--- config.mk ---
export PLATFORM = asap7
export DESIGN_NAME = and7_match_qualifier
export DESIGN_NICKNAME = d
export VERILOG_FILES = /design/src/rtl/and7_match_qualifier.sv
export SDC_FILE = /design/constraint.sdc
export NUM_CORES = 1
export LEC_CHECK = 0
export BUFFER_PORTS_ARGS = -buffer_cell BUFx3_ASAP7_75t_R
export CORE_UTILIZATION = 35
export CORNER = TC
export CTS_CLUSTER_SIZE = 20
export DETAILED_ROUTE_END_ITERATION = 10
export PLACE_DENSITY_LB_ADDON = 0.25
export SETUP_SLACK_MARGIN = 15.0
export SLEW_MARGIN = 25
export SYNTH_ARGS = -nofsm -noshare
export SYNTH_HDL_FRONTEND = slang
export SYNTH_SLANG_ARGS = --single-unit
--- constraint.sdc ---
# times in ps, capacitances in fF
create_clock -name CK -period 330 [get_ports CK]
set_input_delay 16.5 -clock CK [delete_from_list [all_inputs] [get_ports CK]]
set_output_delay 16.5 -clock CK [all_outputs]
set_load 2 [all_outputs]
--- src/rtl/and7_match_qualifier.sv ---
// Synchronized, debounced 7-input AND qualifier with rise/fall pulses and a saturating hit counter.
// The filter FSM, pulses and counter advance on SP; the synchronizers run on every CK edge.
module and7_match_qualifier #(
    parameter int FILTER      = 4,
    parameter int SYNC_STAGES = 2,
    parameter int CNT_W       = 8
) (
    input  logic             CK,
    input  logic             CDN,
    input  logic             SP,
    input  logic             CLRH,
    input  logic             A0,
    input  logic             A1,
    input  logic             A2,
    input  logic             A3,
    input  logic             A4,
    input  logic             A5,
    input  logic             A6,
    output logic             Z0,
    output logic             ZR,
    output logic             ZF,
    output logic [CNT_W-1:0] HITS,
    output logic             SAT
);

    typedef enum logic [1:0] {IDLE, ARMING, ACTIVE, RELEASING} state_t;

    if (FILTER < 1 || FILTER > 15 || (SYNC_STAGES != 1 && SYNC_STAGES != 2) ||
        CNT_W < 2 || CNT_W > 16) begin : g_bad_cfg
        $error("and7_match_qualifier: parameter out of legal range");
    end

    logic [6:0] a_in;
    logic [6:0] sync_q [SYNC_STAGES];
    logic       t;

    assign a_in = {A6, A5, A4, A3, A2, A1, A0};

    // NOTE: non-blocking assignments make each stage take the previous stage's old value,
    // so the chain really is SYNC_STAGES flops deep regardless of statement order.
    always_ff @(posedge CK or negedge CDN) begin
        if (!CDN) begin
            for (int i = 0; i < SYNC_STAGES; i++) sync_q[i] <= '0;
        end else begin
            sync_q[0] <= a_in;
            for (int i = 1; i < SYNC_STAGES; i++) sync_q[i] <= sync_q[i-1];
        end
    end

    assign t = &sync_q[SYNC_STAGES-1];

    state_t           state;
    logic [3:0]       fcnt;
    logic [4:0]       fcnt_inc;
    logic             filter_done;
    logic             rise;
    logic             fall;
    logic [CNT_W-1:0] hits_inc;

    // fcnt is 0 in IDLE/ACTIVE, so one compare covers both the FILTER=1 shortcut and the counted path.
    assign fcnt_inc    = {1'b0, fcnt} + 5'd1;
    assign filter_done = (fcnt_inc == 5'(FILTER));
    assign rise        = SP && !Z0 && t && filter_done;
    assign fall        = SP && Z0 && !t && filter_done;
    assign hits_inc    = HITS + 1'b1;

    always_ff @(posedge CK or negedge CDN) begin
        if (!CDN) begin
            state <= IDLE;
            fcnt  <= '0;
            Z0    <= 1'b0;
            ZR    <= 1'b0;
            ZF    <= 1'b0;
            HITS  <= '0;
            SAT   <= 1'b0;
        end else begin
            ZR <= rise;
            ZF <= fall;

            if (SP) begin
                case (state)
                    IDLE: begin
                        if (t) begin
                            if (filter_done) begin
                                state <= ACTIVE;
                                Z0    <= 1'b1;
                            end else begin
                                state <= ARMING;
                                fcnt  <= 4'd1;
                            end
                        end
                    end
                    ARMING: begin
                        if (!t) begin
                            state <= IDLE;
                            fcnt  <= '0;
                        end else if (filter_done) begin
                            state <= ACTIVE;
                            fcnt  <= '0;
                            Z0    <= 1'b1;
                        end else begin
                            fcnt <= fcnt + 4'd1;
                        end
                    end
                    ACTIVE: begin
                        if (!t) begin
                            if (filter_done) begin
                                state <= IDLE;
                                Z0    <= 1'b0;
                            end else begin
                                state <= RELEASING;
                                fcnt  <= 4'd1;
                            end
                        end
                    end
                    RELEASING: begin
                        if (t) begin
                            state <= ACTIVE;
                            fcnt  <= '0;
                        end else if (filter_done) begin
                            state <= IDLE;
                            fcnt  <= '0;
                            Z0    <= 1'b0;
                        end else begin
                            fcnt <= fcnt + 4'd1;
                        end
                    end
                    default: begin
                        state <= IDLE;
                        fcnt  <= '0;
                        Z0    <= 1'b0;
                    end
                endcase
            end

            // Clear beats a coincident rise; rise already implies SP.
            if (CLRH) begin
                HITS <= '0;
                SAT  <= 1'b0;
            end else if (rise && !(&HITS)) begin
                HITS <= hits_inc;
                SAT  <= &hits_inc;
            end
        end
    end

endmodule

==> out/qor.txt, run 1 <==
Worst setup EP type: register
area of placed instances: 26.6 um^2
reg2reg setup slack: 56 ps
Initial Utilization: 0.368
Nets: 230
overall power: 226 uW
Cells after DPL: 241
Yosys cell types: 32
first-pass GRT wire length: 625 um
combinational share of power: 0.224
Die W: 9.89 um
Top-Level Pins: 23
post-route cell area: 29.3 um^2
PnR worst setup slack: 55.9 ps
ratio of cells with drive above 1 in the final layout: 0.391
synth-to-layout area growth: 34.2%
Cell Int Power: 150 uW
vias in the first global route: 1446
CP Data Required Time: 364 ps
final hold violation count: 0
clk buf depth: 2
global route overflow: 0
TritonCTS clock tree: built
status: complete, no violations
clk root buf: BUFx2
Die Area: 97.9 um^2
Via-to-Cell Ratio: 5.38
total negative slack: 0 ps
largest net degree at the start of global routing: 33
switching share of total power: 0.336
PwrDens: 7740 nW/um^2
Mapped Avg Cell Area: 0.163 um^2
skew final: 4.39 ps
final core occ: 0.494
Port Buf Inserts: 22
maximum VDD drop: 0.00230 V
synthesized cell area: 21.8 um^2
leakage power: 20.6 nW
Yosys warnings: 1
Clk pin slew, worst setup/hold paths: 31 ps
Final Hold Slack: 4.09 ps
register area share after synthesis: 0.556
Max Transition Viols Final: 0
post-detail-place hpwl: 273 um
startpoint types: register
Num CTS Buffers: 5
DRC: 0
DRT iter0 DRCs: 22
vias: 1484
n_diodes: 0
Layout Cells excl Fill: 276
Post-CTS Hold Buffers: 27
cell mode on critical path: AND5x2
sequential power share: 0.463
hold crit path type: input port to register
Core ar.: 59.2 um^2
clock share of power: 0.313
RSZ-0062 raised after global routing: no
H-tree levels: 2
Setup CP Type: register to register
Rel. slew slack: 0.561
drt first pass iters: 4
slowest CP cell: DFFASRHQNx1
Crit path largest cell delay: 83 ps
Routed Antenna Nets: 0
Die Y: 9.89 um
CP Data Arrival Time: 308 ps
Sinks on Clock Net: 32
gp weighted congestion: 0.502
Clock Latency Late Sink: 50 ps
Yosys reg bits: 32
WL/cell: 1.38 um
row cnt: 28
Global Route Usage Sum: 0.0501
Tightest Pin Transition: 141 ps
minimum clock period: 274 ps
postcts setup bufs: 0
final critical-path share of the clock period: 0.830
DP Worst Slack: 63.0 ps
Synth area leaders: DFFASRHQNx1 (56%), INVx1 (4.6%), AND2x2 (2.8%)
final number of setup-violating endpoints: 0
top cell type's share of synthesized area: 0.556
critical-path cell list: NOR2x2 > AND5x2 > AND5x2 > XNOR2x1 > AND2x2
cells after synthesis: 134
fmax: 3.65 GHz
cell taking the most area after synthesis: DFFASRHQNx1
# Max-Cap Violations: 0
post_cts resized: 0
worst-path fanout max: 6
WL final: 380 um
NetSw: 76.1 uW
-- worst max-delay path, delay by kind of cell, from the launching register on --
family,cells,cell delay [ps]
xor+xnor,1,25
flops,1,83
simple gates,4,150
-- synthesized netlist by cell type, drive strengths merged --
master	n
OR2	2
OAI21	3
NOR3	2
AO22	1
INV	26
OA211	1
AND4	3
OR5	1
OA31	1
TIEHI	1
AO32	1
AND3	7
NOR2	6
OA21	4
AND2	7
OR3	6
XNOR2	5
DFFASRHQN	32
AO21	5
AND5	3
AO221	1
AOI21	4
NAND2	5
BUF	2
OR4	5
-- final cells by class --
type	count	area [um^2]
repair buffers	49	3.89
flip-flops and latches	32	12.1
multi-input cells	73	8.31
clock inverters	1	0.0729
clock buffers	7	0.642
inverters	26	1.18
well taps	56	1.63
fillers	303	29.9
tie cells	32	1.40
-- per-layer routing --
metal	track usage	wire length (um)
M5	0.0194	14
M4	0.0240	31
M7	0	0
M2	0.0965	135
M6	0	0
M3	0.105	199
-- flip-flops by register name (all words and copies together) (netlist names) --
register / count
ZR: 1
ZF: 1
fcnt: 4
sync_q: 14
HITS: 8
SAT: 1
state: 2
Z0: 1
-- worst paths after layout --
check                            from  cells after the start    endpoint
setup / recovery              fcnt[0]                      5     HITS[4]
min in group asynchronous         CDN                      3  sync_q[10]
setup reg to reg              fcnt[0]                      5     HITS[4]
max in group asynchronous         CDN                      3     HITS[7]
hold / removal                   CLRH                      4         SAT
hold reg to reg            sync_q[10]                      1   sync_q[3]
-- placed cells by master (no fill, tap or decap), drive strengths merged --
master and count:
AO221 1, NAND2 5, OA21 4, AND3 7, NOR2 6, AND5 3, TIEHI 32, AOI21 4
OA31 1, OR2 2, OR3 6, XNOR2 5, OR5 1, OAI21 3, AND4 3, AO32 1
OA211 1, INV 27, AO21 5, OR4 5, BUF 56, DFFASRHQN 32, AO22 1, AND2 7
NOR3 2
-- power by group through the flow --
stage	sequential (mW)	clock [mW]	combinational (mW)
after floorplan	0.106	0	0.0365
after global placement	0.107	0	0.0446
after detailed placement	0.108	0	0.0451
after CTS	0.105	0.0722	0.0505
after global routing	0.106	0.0754	0.0534
final	0.105	0.0708	0.0508
-- cell families (layout without fill, tap and decap cells) --
logic type	count (synthesis)	in the layout	share of synthesized area
AND/OR/NAND/NOR	47	47	0.232
flip-flops	32	32	0.556
buffers and inverters	28	83	0.0608
AO/OA/AOI/OAI	21	21	0.110
XOR/XNOR	5	5	0.0388
other	1	32	0.00201
Power figures use the tool's default switching activity.
==> run 2, diff against run 1 <==
==> constraint.sdc (replaced) <==
# times in ps, capacitances in fF
create_clock -name CK -period 250 [get_ports CK]
set_input_delay 12.5 -clock CK [delete_from_list [all_inputs] [get_ports CK]]
set_output_delay 12.5 -clock CK [all_outputs]
set_load 2 [all_outputs]
==> run 2 against run 1 <==
Net effect: clock skew up 0.93 ps; sequential cell count unchanged; via count up 6.5%; the run now ends with setup timing unresolved; largest cell class unchanged; critical endpoint is now HITS[7]; largest power group unchanged.
==> out/qor.txt, run 2 (synthesized netlist as in run 1, its figures left out) <==
Die W: 9.89 um (unchanged)
max reg flops: 14 (unchanged)
H-tree levels: 2 (unchanged)
TritonCTS clock tree: built (unchanged)
overall power: 331 uW (was 226 uW)
Reg with most FFs: sync_q (unchanged)
PwrDens: 10200 nW/um^2 (was 7740 nW/um^2)
Clock Latency Late Sink: 51 ps (was 50 ps)
final critical-path share of the clock period: 1.01 (was 0.830)
minimum clock period: 252 ps (was 274 ps)
Port Buf Inserts: 22 (unchanged)
skew final: 5.32 ps (was 4.39 ps)
Clk pin slew, worst setup/hold paths: 31 ps (about the same)
Initial Utilization: 0.368 (unchanged)
Core ar.: 59.2 um^2 (unchanged)
Global Route Usage Sum: 0.0518 (was 0.0501)
final number of setup-violating endpoints: 5 (was 0)
Layout fillers: 309 (was 303)
commonest non-fill, non-tap cell in the layout: BUFx3 (was BUFx2)
RSZ-0062 raised after global routing: yes (was no)
largest registers: sync_q (14), HITS (8), fcnt (4) (unchanged)
fmax: 3.96 GHz (was 3.65 GHz)
Nets: 259 (was 230)
Num CTS Buffers: 5 (unchanged)
reg2reg setup slack: -2 ps (was 56 ps)
CP Data Required Time: 284 ps (was 364 ps)
vias: 1580 (was 1484)
Sinks on Clock Net: 32 (unchanged)
row cnt: 28 (unchanged)
worst-path fanout max: 4 (was 6)
post-detail-place hpwl: 288 um (was 273 um)
Top-Level Pins: 23 (unchanged)
clk buf depth: 2 (unchanged)
Tightest Pin Transition: 133 ps (was 141 ps)
WL/cell: 1.32 um (was 1.38 um)
DRC: 0 (unchanged)
leakage power: 27.2 nW (was 20.6 nW)
startpoint types: register (unchanged)
clk root buf: BUFx2 (unchanged)
largest net degree at the start of global routing: 33 (unchanged)
failing checks: setup timing
drt first pass iters: 4 (unchanged)
DRT iter0 DRCs: 24 (was 22)
vias in the first global route: 1542 (was 1446)
hold crit path type: input port to register (unchanged)
n_diodes: 0 (unchanged)
Via-to-Cell Ratio: 5.18 (was 5.38)
PnR worst setup slack: -2.45 ps (was 55.9 ps)
# Max-Cap Violations: 0 (unchanged)
ratio of cells with drive above 1 in the final layout: 0.470 (was 0.391)
maximum VDD drop: 0.00295 V (was 0.00230 V)
WL final: 403 um (was 380 um)
Reg area: 12.1 um^2 (unchanged)
status: finished, violations left (was complete, no violations)
Rel. slew slack: 0.584 (was 0.561)
Max Transition Viols Final: 0 (unchanged)
Die Area: 97.9 um^2 (unchanged)
Multi-input gate area: 8.59 um^2 (was 8.31 um^2)
Die Y: 9.89 um (unchanged)
Worst setup EP type: register (unchanged)
most frequent cells in the layout: BUFx3 (48), DFFASRHQNx1 (32), TIEHIx1 (32), BUFx2 (32), INVx1 (22) (was BUFx2 (33), DFFASRHQNx1 (32), TIEHIx1 (32))
Setup CP Type: register to register (unchanged)
slowest CP cell: DFFASRHQNx1 (unchanged)
global route overflow: 0 (unchanged)
Routed Antenna Nets: 0 (unchanged)
total negative slack: -9.58 ps (was 0 ps)
critical-path cell list: OR4x1 > OR2x2 > OR5x1 > OA21x2 > NOR2x2 (was NOR2x2 > AND5x2 > AND5x2 > XNOR2x1 > AND2x2)
CP Data Arrival Time: 286 ps (was 308 ps)
Crit path largest cell delay: 60 ps (was 83 ps)
synth-to-layout area growth: 48.0% (was 34.2%)
gp weighted congestion: 0.539 (was 0.502)
first-pass GRT wire length: 657 um (was 625 um)
final hold violation count: 0 (unchanged)
==> run 2: cell count changes in the layout (fill, tap and decap cells not counted) <==
| cell | change |
|---|---|
| AND2x2 | -1 |
| AND3x2 | -1 |
| INVx1 | -1 |
| AND2x4 | +1 |
| INVx4 | +1 |
| AND3x4 | +2 |
| INVx2 | +1 |
| AND3x1 | -1 |
| BUFx2 | -1 |
| BUFx6f | +3 |
| BUFx3 | +26 |
==> run 2: stage by stage <==
stage	cell area [um^2]	instances	setup WS (ps)	util	hold slack (ps)
floorplan	23.2	165	-2.28	-	-8.66
global placement	28.3	260	-3.06	0.477	16.6
detailed placement	28.3	260	-8.07	0.477	16.7
CTS	31.7	300	-4.03	0.535	-25.8
global route	32.3	305	-10.1	0.545	2.26
finish	32.3	305	-2.45	0.545	6.89
==> run 2: final timing paths <==
| path | startpoint | end | depth (start not counted) |
|---|---|---|---|
| worst max-delay path | sync_q[3] | HITS[7] | 5 |
| worst min-delay path | A0 | sync_q[7] | 4 |
| worst max register to register | sync_q[3] | HITS[7] | 5 |
| worst min register to register | sync_q[13] | sync_q[6] | 1 |
| max in group asynchronous | CDN | HITS[5] | 3 |
| min in group asynchronous | CDN | HITS[4] | 3 |
==> run 2: critical path: cells and delay by family (launching register included) <==
kind | cells | cell delay (ps)
AOI/OAI and AO/OA | 1 | 31
and+or+nand+nor | 4 | 144
DFF | 1 | 60
==> run 2: routing by layer <==
layer	routed length, um	GRT usage	part of all wire
M2	147	0.107	0.36
M3	207	0.105	0.51
M4	34	0.0236	0.084
M5	13	0.0185	0.032
M6	0	0	0
M7	0	0	0
==> run 2: what timing repair did <==
item | in CTS | in global routing
setup buffers | 7 | 3
setup endpoints to repair | 12 | 14
resized for setup | 5 | 3
hold buffers | 25 | 2
pin swaps | 20 | 7
hold endpoints to repair | 45 | 4
==> run 2: cell type report <==
class,count,area share
multi-input cells,73,0.266
well taps,56,0.0506
inverters,26,0.0370
tie cells,32,0.0434
repair buffers,78,0.205
clock buffers,6,0.0176
flip-flops and latches,32,0.376
clock inverters,2,0.00497
==> run 2: power by group <==
part / leakage (nW) / switching, mW / internal (mW) / total [mW]
clock: 0.827 / 0.0530 / 0.0406 / 0.0936
sequential: 5.19 / 0.0115 / 0.124 / 0.135
combinational: 21.2 / 0.0448 / 0.0573 / 0.102
==> run 3, diff against run 2 <==
--- a/config.mk
+++ b/config.mk
@@ -10,6 +10,7 @@
 export CORNER = TC
 export CTS_CLUSTER_SIZE = 20
 export DETAILED_ROUTE_END_ITERATION = 10
+export MAX_ROUTING_LAYER = M5
 export PLACE_DENSITY_LB_ADDON = 0.25
 export SETUP_SLACK_MARGIN = 15.0
 export SLEW_MARGIN = 25
==> run 3 against run 2 <==
Net effect: the run still ends with setup timing unresolved; worst hold slack improved by 1.3 ps; power decreased by 2.7%; critical path depth unchanged; critical endpoint is now HITS[4]; largest power group unchanged.
==> out/qor.txt, run 3 (synthesized netlist as in run 1, its figures left out) <==
vias in the first global route: 1645 (was 1542)
commonest non-fill, non-tap cell in the layout: BUFx3 (unchanged)
slowest CP cell: DFFASRHQNx1 (unchanged)
Num CTS Buffers: 5 (unchanged)
Worst setup EP type: register (unchanged)
Die W: 9.89 um (unchanged)
Routed Antenna Nets: 0 (unchanged)
final hold violation count: 0 (unchanged)
clk buf depth: 2 (unchanged)
most frequent cells in the layout: BUFx3 (49), BUFx2 (34), DFFASRHQNx1 (32), TIEHIx1 (32), INVx1 (22) (was BUFx3 (48), DFFASRHQNx1 (32), TIEHIx1 (32), BUFx2 (32), INVx1 (22))
CP Data Arrival Time: 289 ps (was 286 ps)
status: finished, violations left (unchanged)
maximum VDD drop: 0.00302 V (was 0.00295 V)
n_diodes: 0 (unchanged)
Top-Level Pins: 23 (unchanged)
leakage power: 26.9 nW (was 27.2 nW)
Rel. slew slack: 0.568 (was 0.584)
post-detail-place hpwl: 300 um (was 288 um)
final critical-path share of the clock period: 1.02 (was 1.01)
worst-path fanout max: 4 (unchanged)
WL final: 408 um (was 403 um)
area of placed instances: 28.3 um^2 (unchanged)
Via-to-Cell Ratio: 5.31 (was 5.18)
Clk pin slew, worst setup/hold paths: 31 ps (about the same)
minimum clock period: 256 ps (was 252 ps)
clk root buf: BUFx2 (unchanged)
first-pass GRT wire length: 681 um (was 657 um)
post-route cell area: 32.1 um^2 (was 32.3 um^2)
synth-to-layout area growth: 47.4% (was 48.0%)
row cnt: 28 (unchanged)
hold crit path type: input port to register (unchanged)
failing checks: setup timing (unchanged)
skew final: 4.43 ps (was 5.32 ps)
startpoint types: register (unchanged)
TritonCTS clock tree: built (unchanged)
PwrDens: 10000 nW/um^2 (was 10200 nW/um^2)
critical-path cell list: OR3x1 > OR4x1 > AND5x2 > XNOR2x1 > AND2x2 (was OR4x1 > OR2x2 > OR5x1 > OA21x2 > NOR2x2)
Port Buf Inserts: 22 (unchanged)
crit path buf inv count: 0 (unchanged)
# Max-Cap Violations: 0 (unchanged)
largest registers: sync_q (14), HITS (8), fcnt (4) (unchanged)
fmax: 3.91 GHz (was 3.96 GHz)
CP Data Required Time: 283 ps (was 284 ps)
Reg with most FFs: sync_q (unchanged)
largest net degree at the start of global routing: 33 (unchanged)
ratio of cells with drive above 1 in the final layout: 0.474 (was 0.470)
final number of setup-violating endpoints: 7 (was 5)
total negative slack: -13.7 ps (was -9.58 ps)
DRC: 0 (unchanged)
Die Y: 9.89 um (unchanged)
Setup CP Type: register to register (unchanged)
Tightest Pin Transition: 138 ps (was 133 ps)
Max Transition Viols Final: 0 (unchanged)
Nets: 259 (unchanged)
drt first pass iters: 4 (unchanged)
Sinks on Clock Net: 32 (unchanged)
max reg flops: 14 (unchanged)
H-tree levels: 2 (unchanged)
Die Area: 97.9 um^2 (unchanged)
WL/cell: 1.34 um (was 1.32 um)
Core ar.: 59.2 um^2 (unchanged)
Global Route Usage Sum: 0.0702 (was 0.0518)
crit-path leading delay family: simple AND/OR/NAND/NOR gates (unchanged)
DRT iter0 DRCs: 18 (was 24)
Clock Latency Late Sink: 50 ps (was 51 ps)
Layout fillers: 308 (was 309)
global route overflow: 0 (unchanged)
Initial Utilization: 0.368 (unchanged)
RSZ-0062 raised after global routing: yes (unchanged)
PnR worst setup slack: -5.72 ps (was -2.45 ps)
Final Hold Slack: 8.19 ps (was 6.89 ps)
vias: 1621 (was 1580)
Crit path largest cell delay: 70 ps (was 60 ps)
gp weighted congestion: 0.573 (was 0.539)
==> run 3: cell types whose count changed in the layout (fill, tap and decap cells not counted) <==
cell	before	now
AND3x1	4	3
AND3x2	1	2
BUFx2	32	34
BUFx3	48	49
BUFx6f	3	1
INVx4	1	0
==> run 3: per-stage QoR <==
stage / setup slack [ps] / utilization / instances / total power, mW
after detailed placement: -8.89 / 0.477 / 260 / 0.214
after floorplan: -2.28 / - / 165 / 0.189
after global routing: -8.89 / 0.543 / 305 / 0.333
after global placement: -3.10 / 0.477 / 260 / 0.213
after CTS: -3.06 / 0.534 / 302 / 0.316
final: -5.72 / 0.543 / 305 / 0.322
==> run 3: power by group <==
| group | leakage (nW) | total, mW | switching (mW) | internal, mW |
|---|---|---|---|---|
| sequential | 5.19 | 0.135 | 0.0115 | 0.124 |
| combinational | 20.9 | 0.0938 | 0.0427 | 0.0511 |
| clock | 0.793 | 0.0931 | 0.0505 | 0.0426 |
==> run 3: path summary, 6_finish.rpt <==
path,from,endpoint,slack (ps),cells after the start
setup reg to reg,HITS[3],HITS[4],-6,5
hold reg to reg,sync_q[12],sync_q[5],43,1
max in group asynchronous,CDN,state[0],206,3
setup / recovery,HITS[3],HITS[4],-6,5
hold / removal,A0,sync_q[7],8,4
min in group asynchronous,CDN,HITS[5],12,3
==> run 3: final cells by class <==
class                           count  area, um^2  share of cell area
Tie cell                           32        1.40              0.0435
Timing Repair Buffer               78        6.47               0.201
Tap cell                           56        1.63              0.0508
Multi-Input combinational cell     73        8.60               0.268
Clock inverter                      1      0.0729             0.00227
Inverter                           26        1.20              0.0372
Sequential cell                    32        12.1               0.377
Clock buffer                        7       0.642              0.0200
==> run 3: timing repair <==
| item | CTS | global route |
|---|---|---|
| setup endpoints to repair | 12 | 13 |
| pin swaps | 16 | 6 |
| hold buffers | 28 | 0 |
| hold endpoints to repair | 45 | 0 |
| gates resized for setup | 1 | 6 |
| setup buffers | 6 | 3 |
==> run 3: worst reg2reg max path, stage by stage (launching register included) <==
cell	delay, ps
DFFASRHQNx1	70
OR3x1	39
OR4x1	50
AND5x2	41
XNOR2x1	17
AND2x2	22
==> run 3: layer usage <==
metal  vias up  track usage  wire length, um
M1         633            -                -
M2         898        0.113              153
M3          74        0.110              207
M4          16       0.0232               36
M5           0       0.0168               10
M6           0            -                0
M7           -            -                0
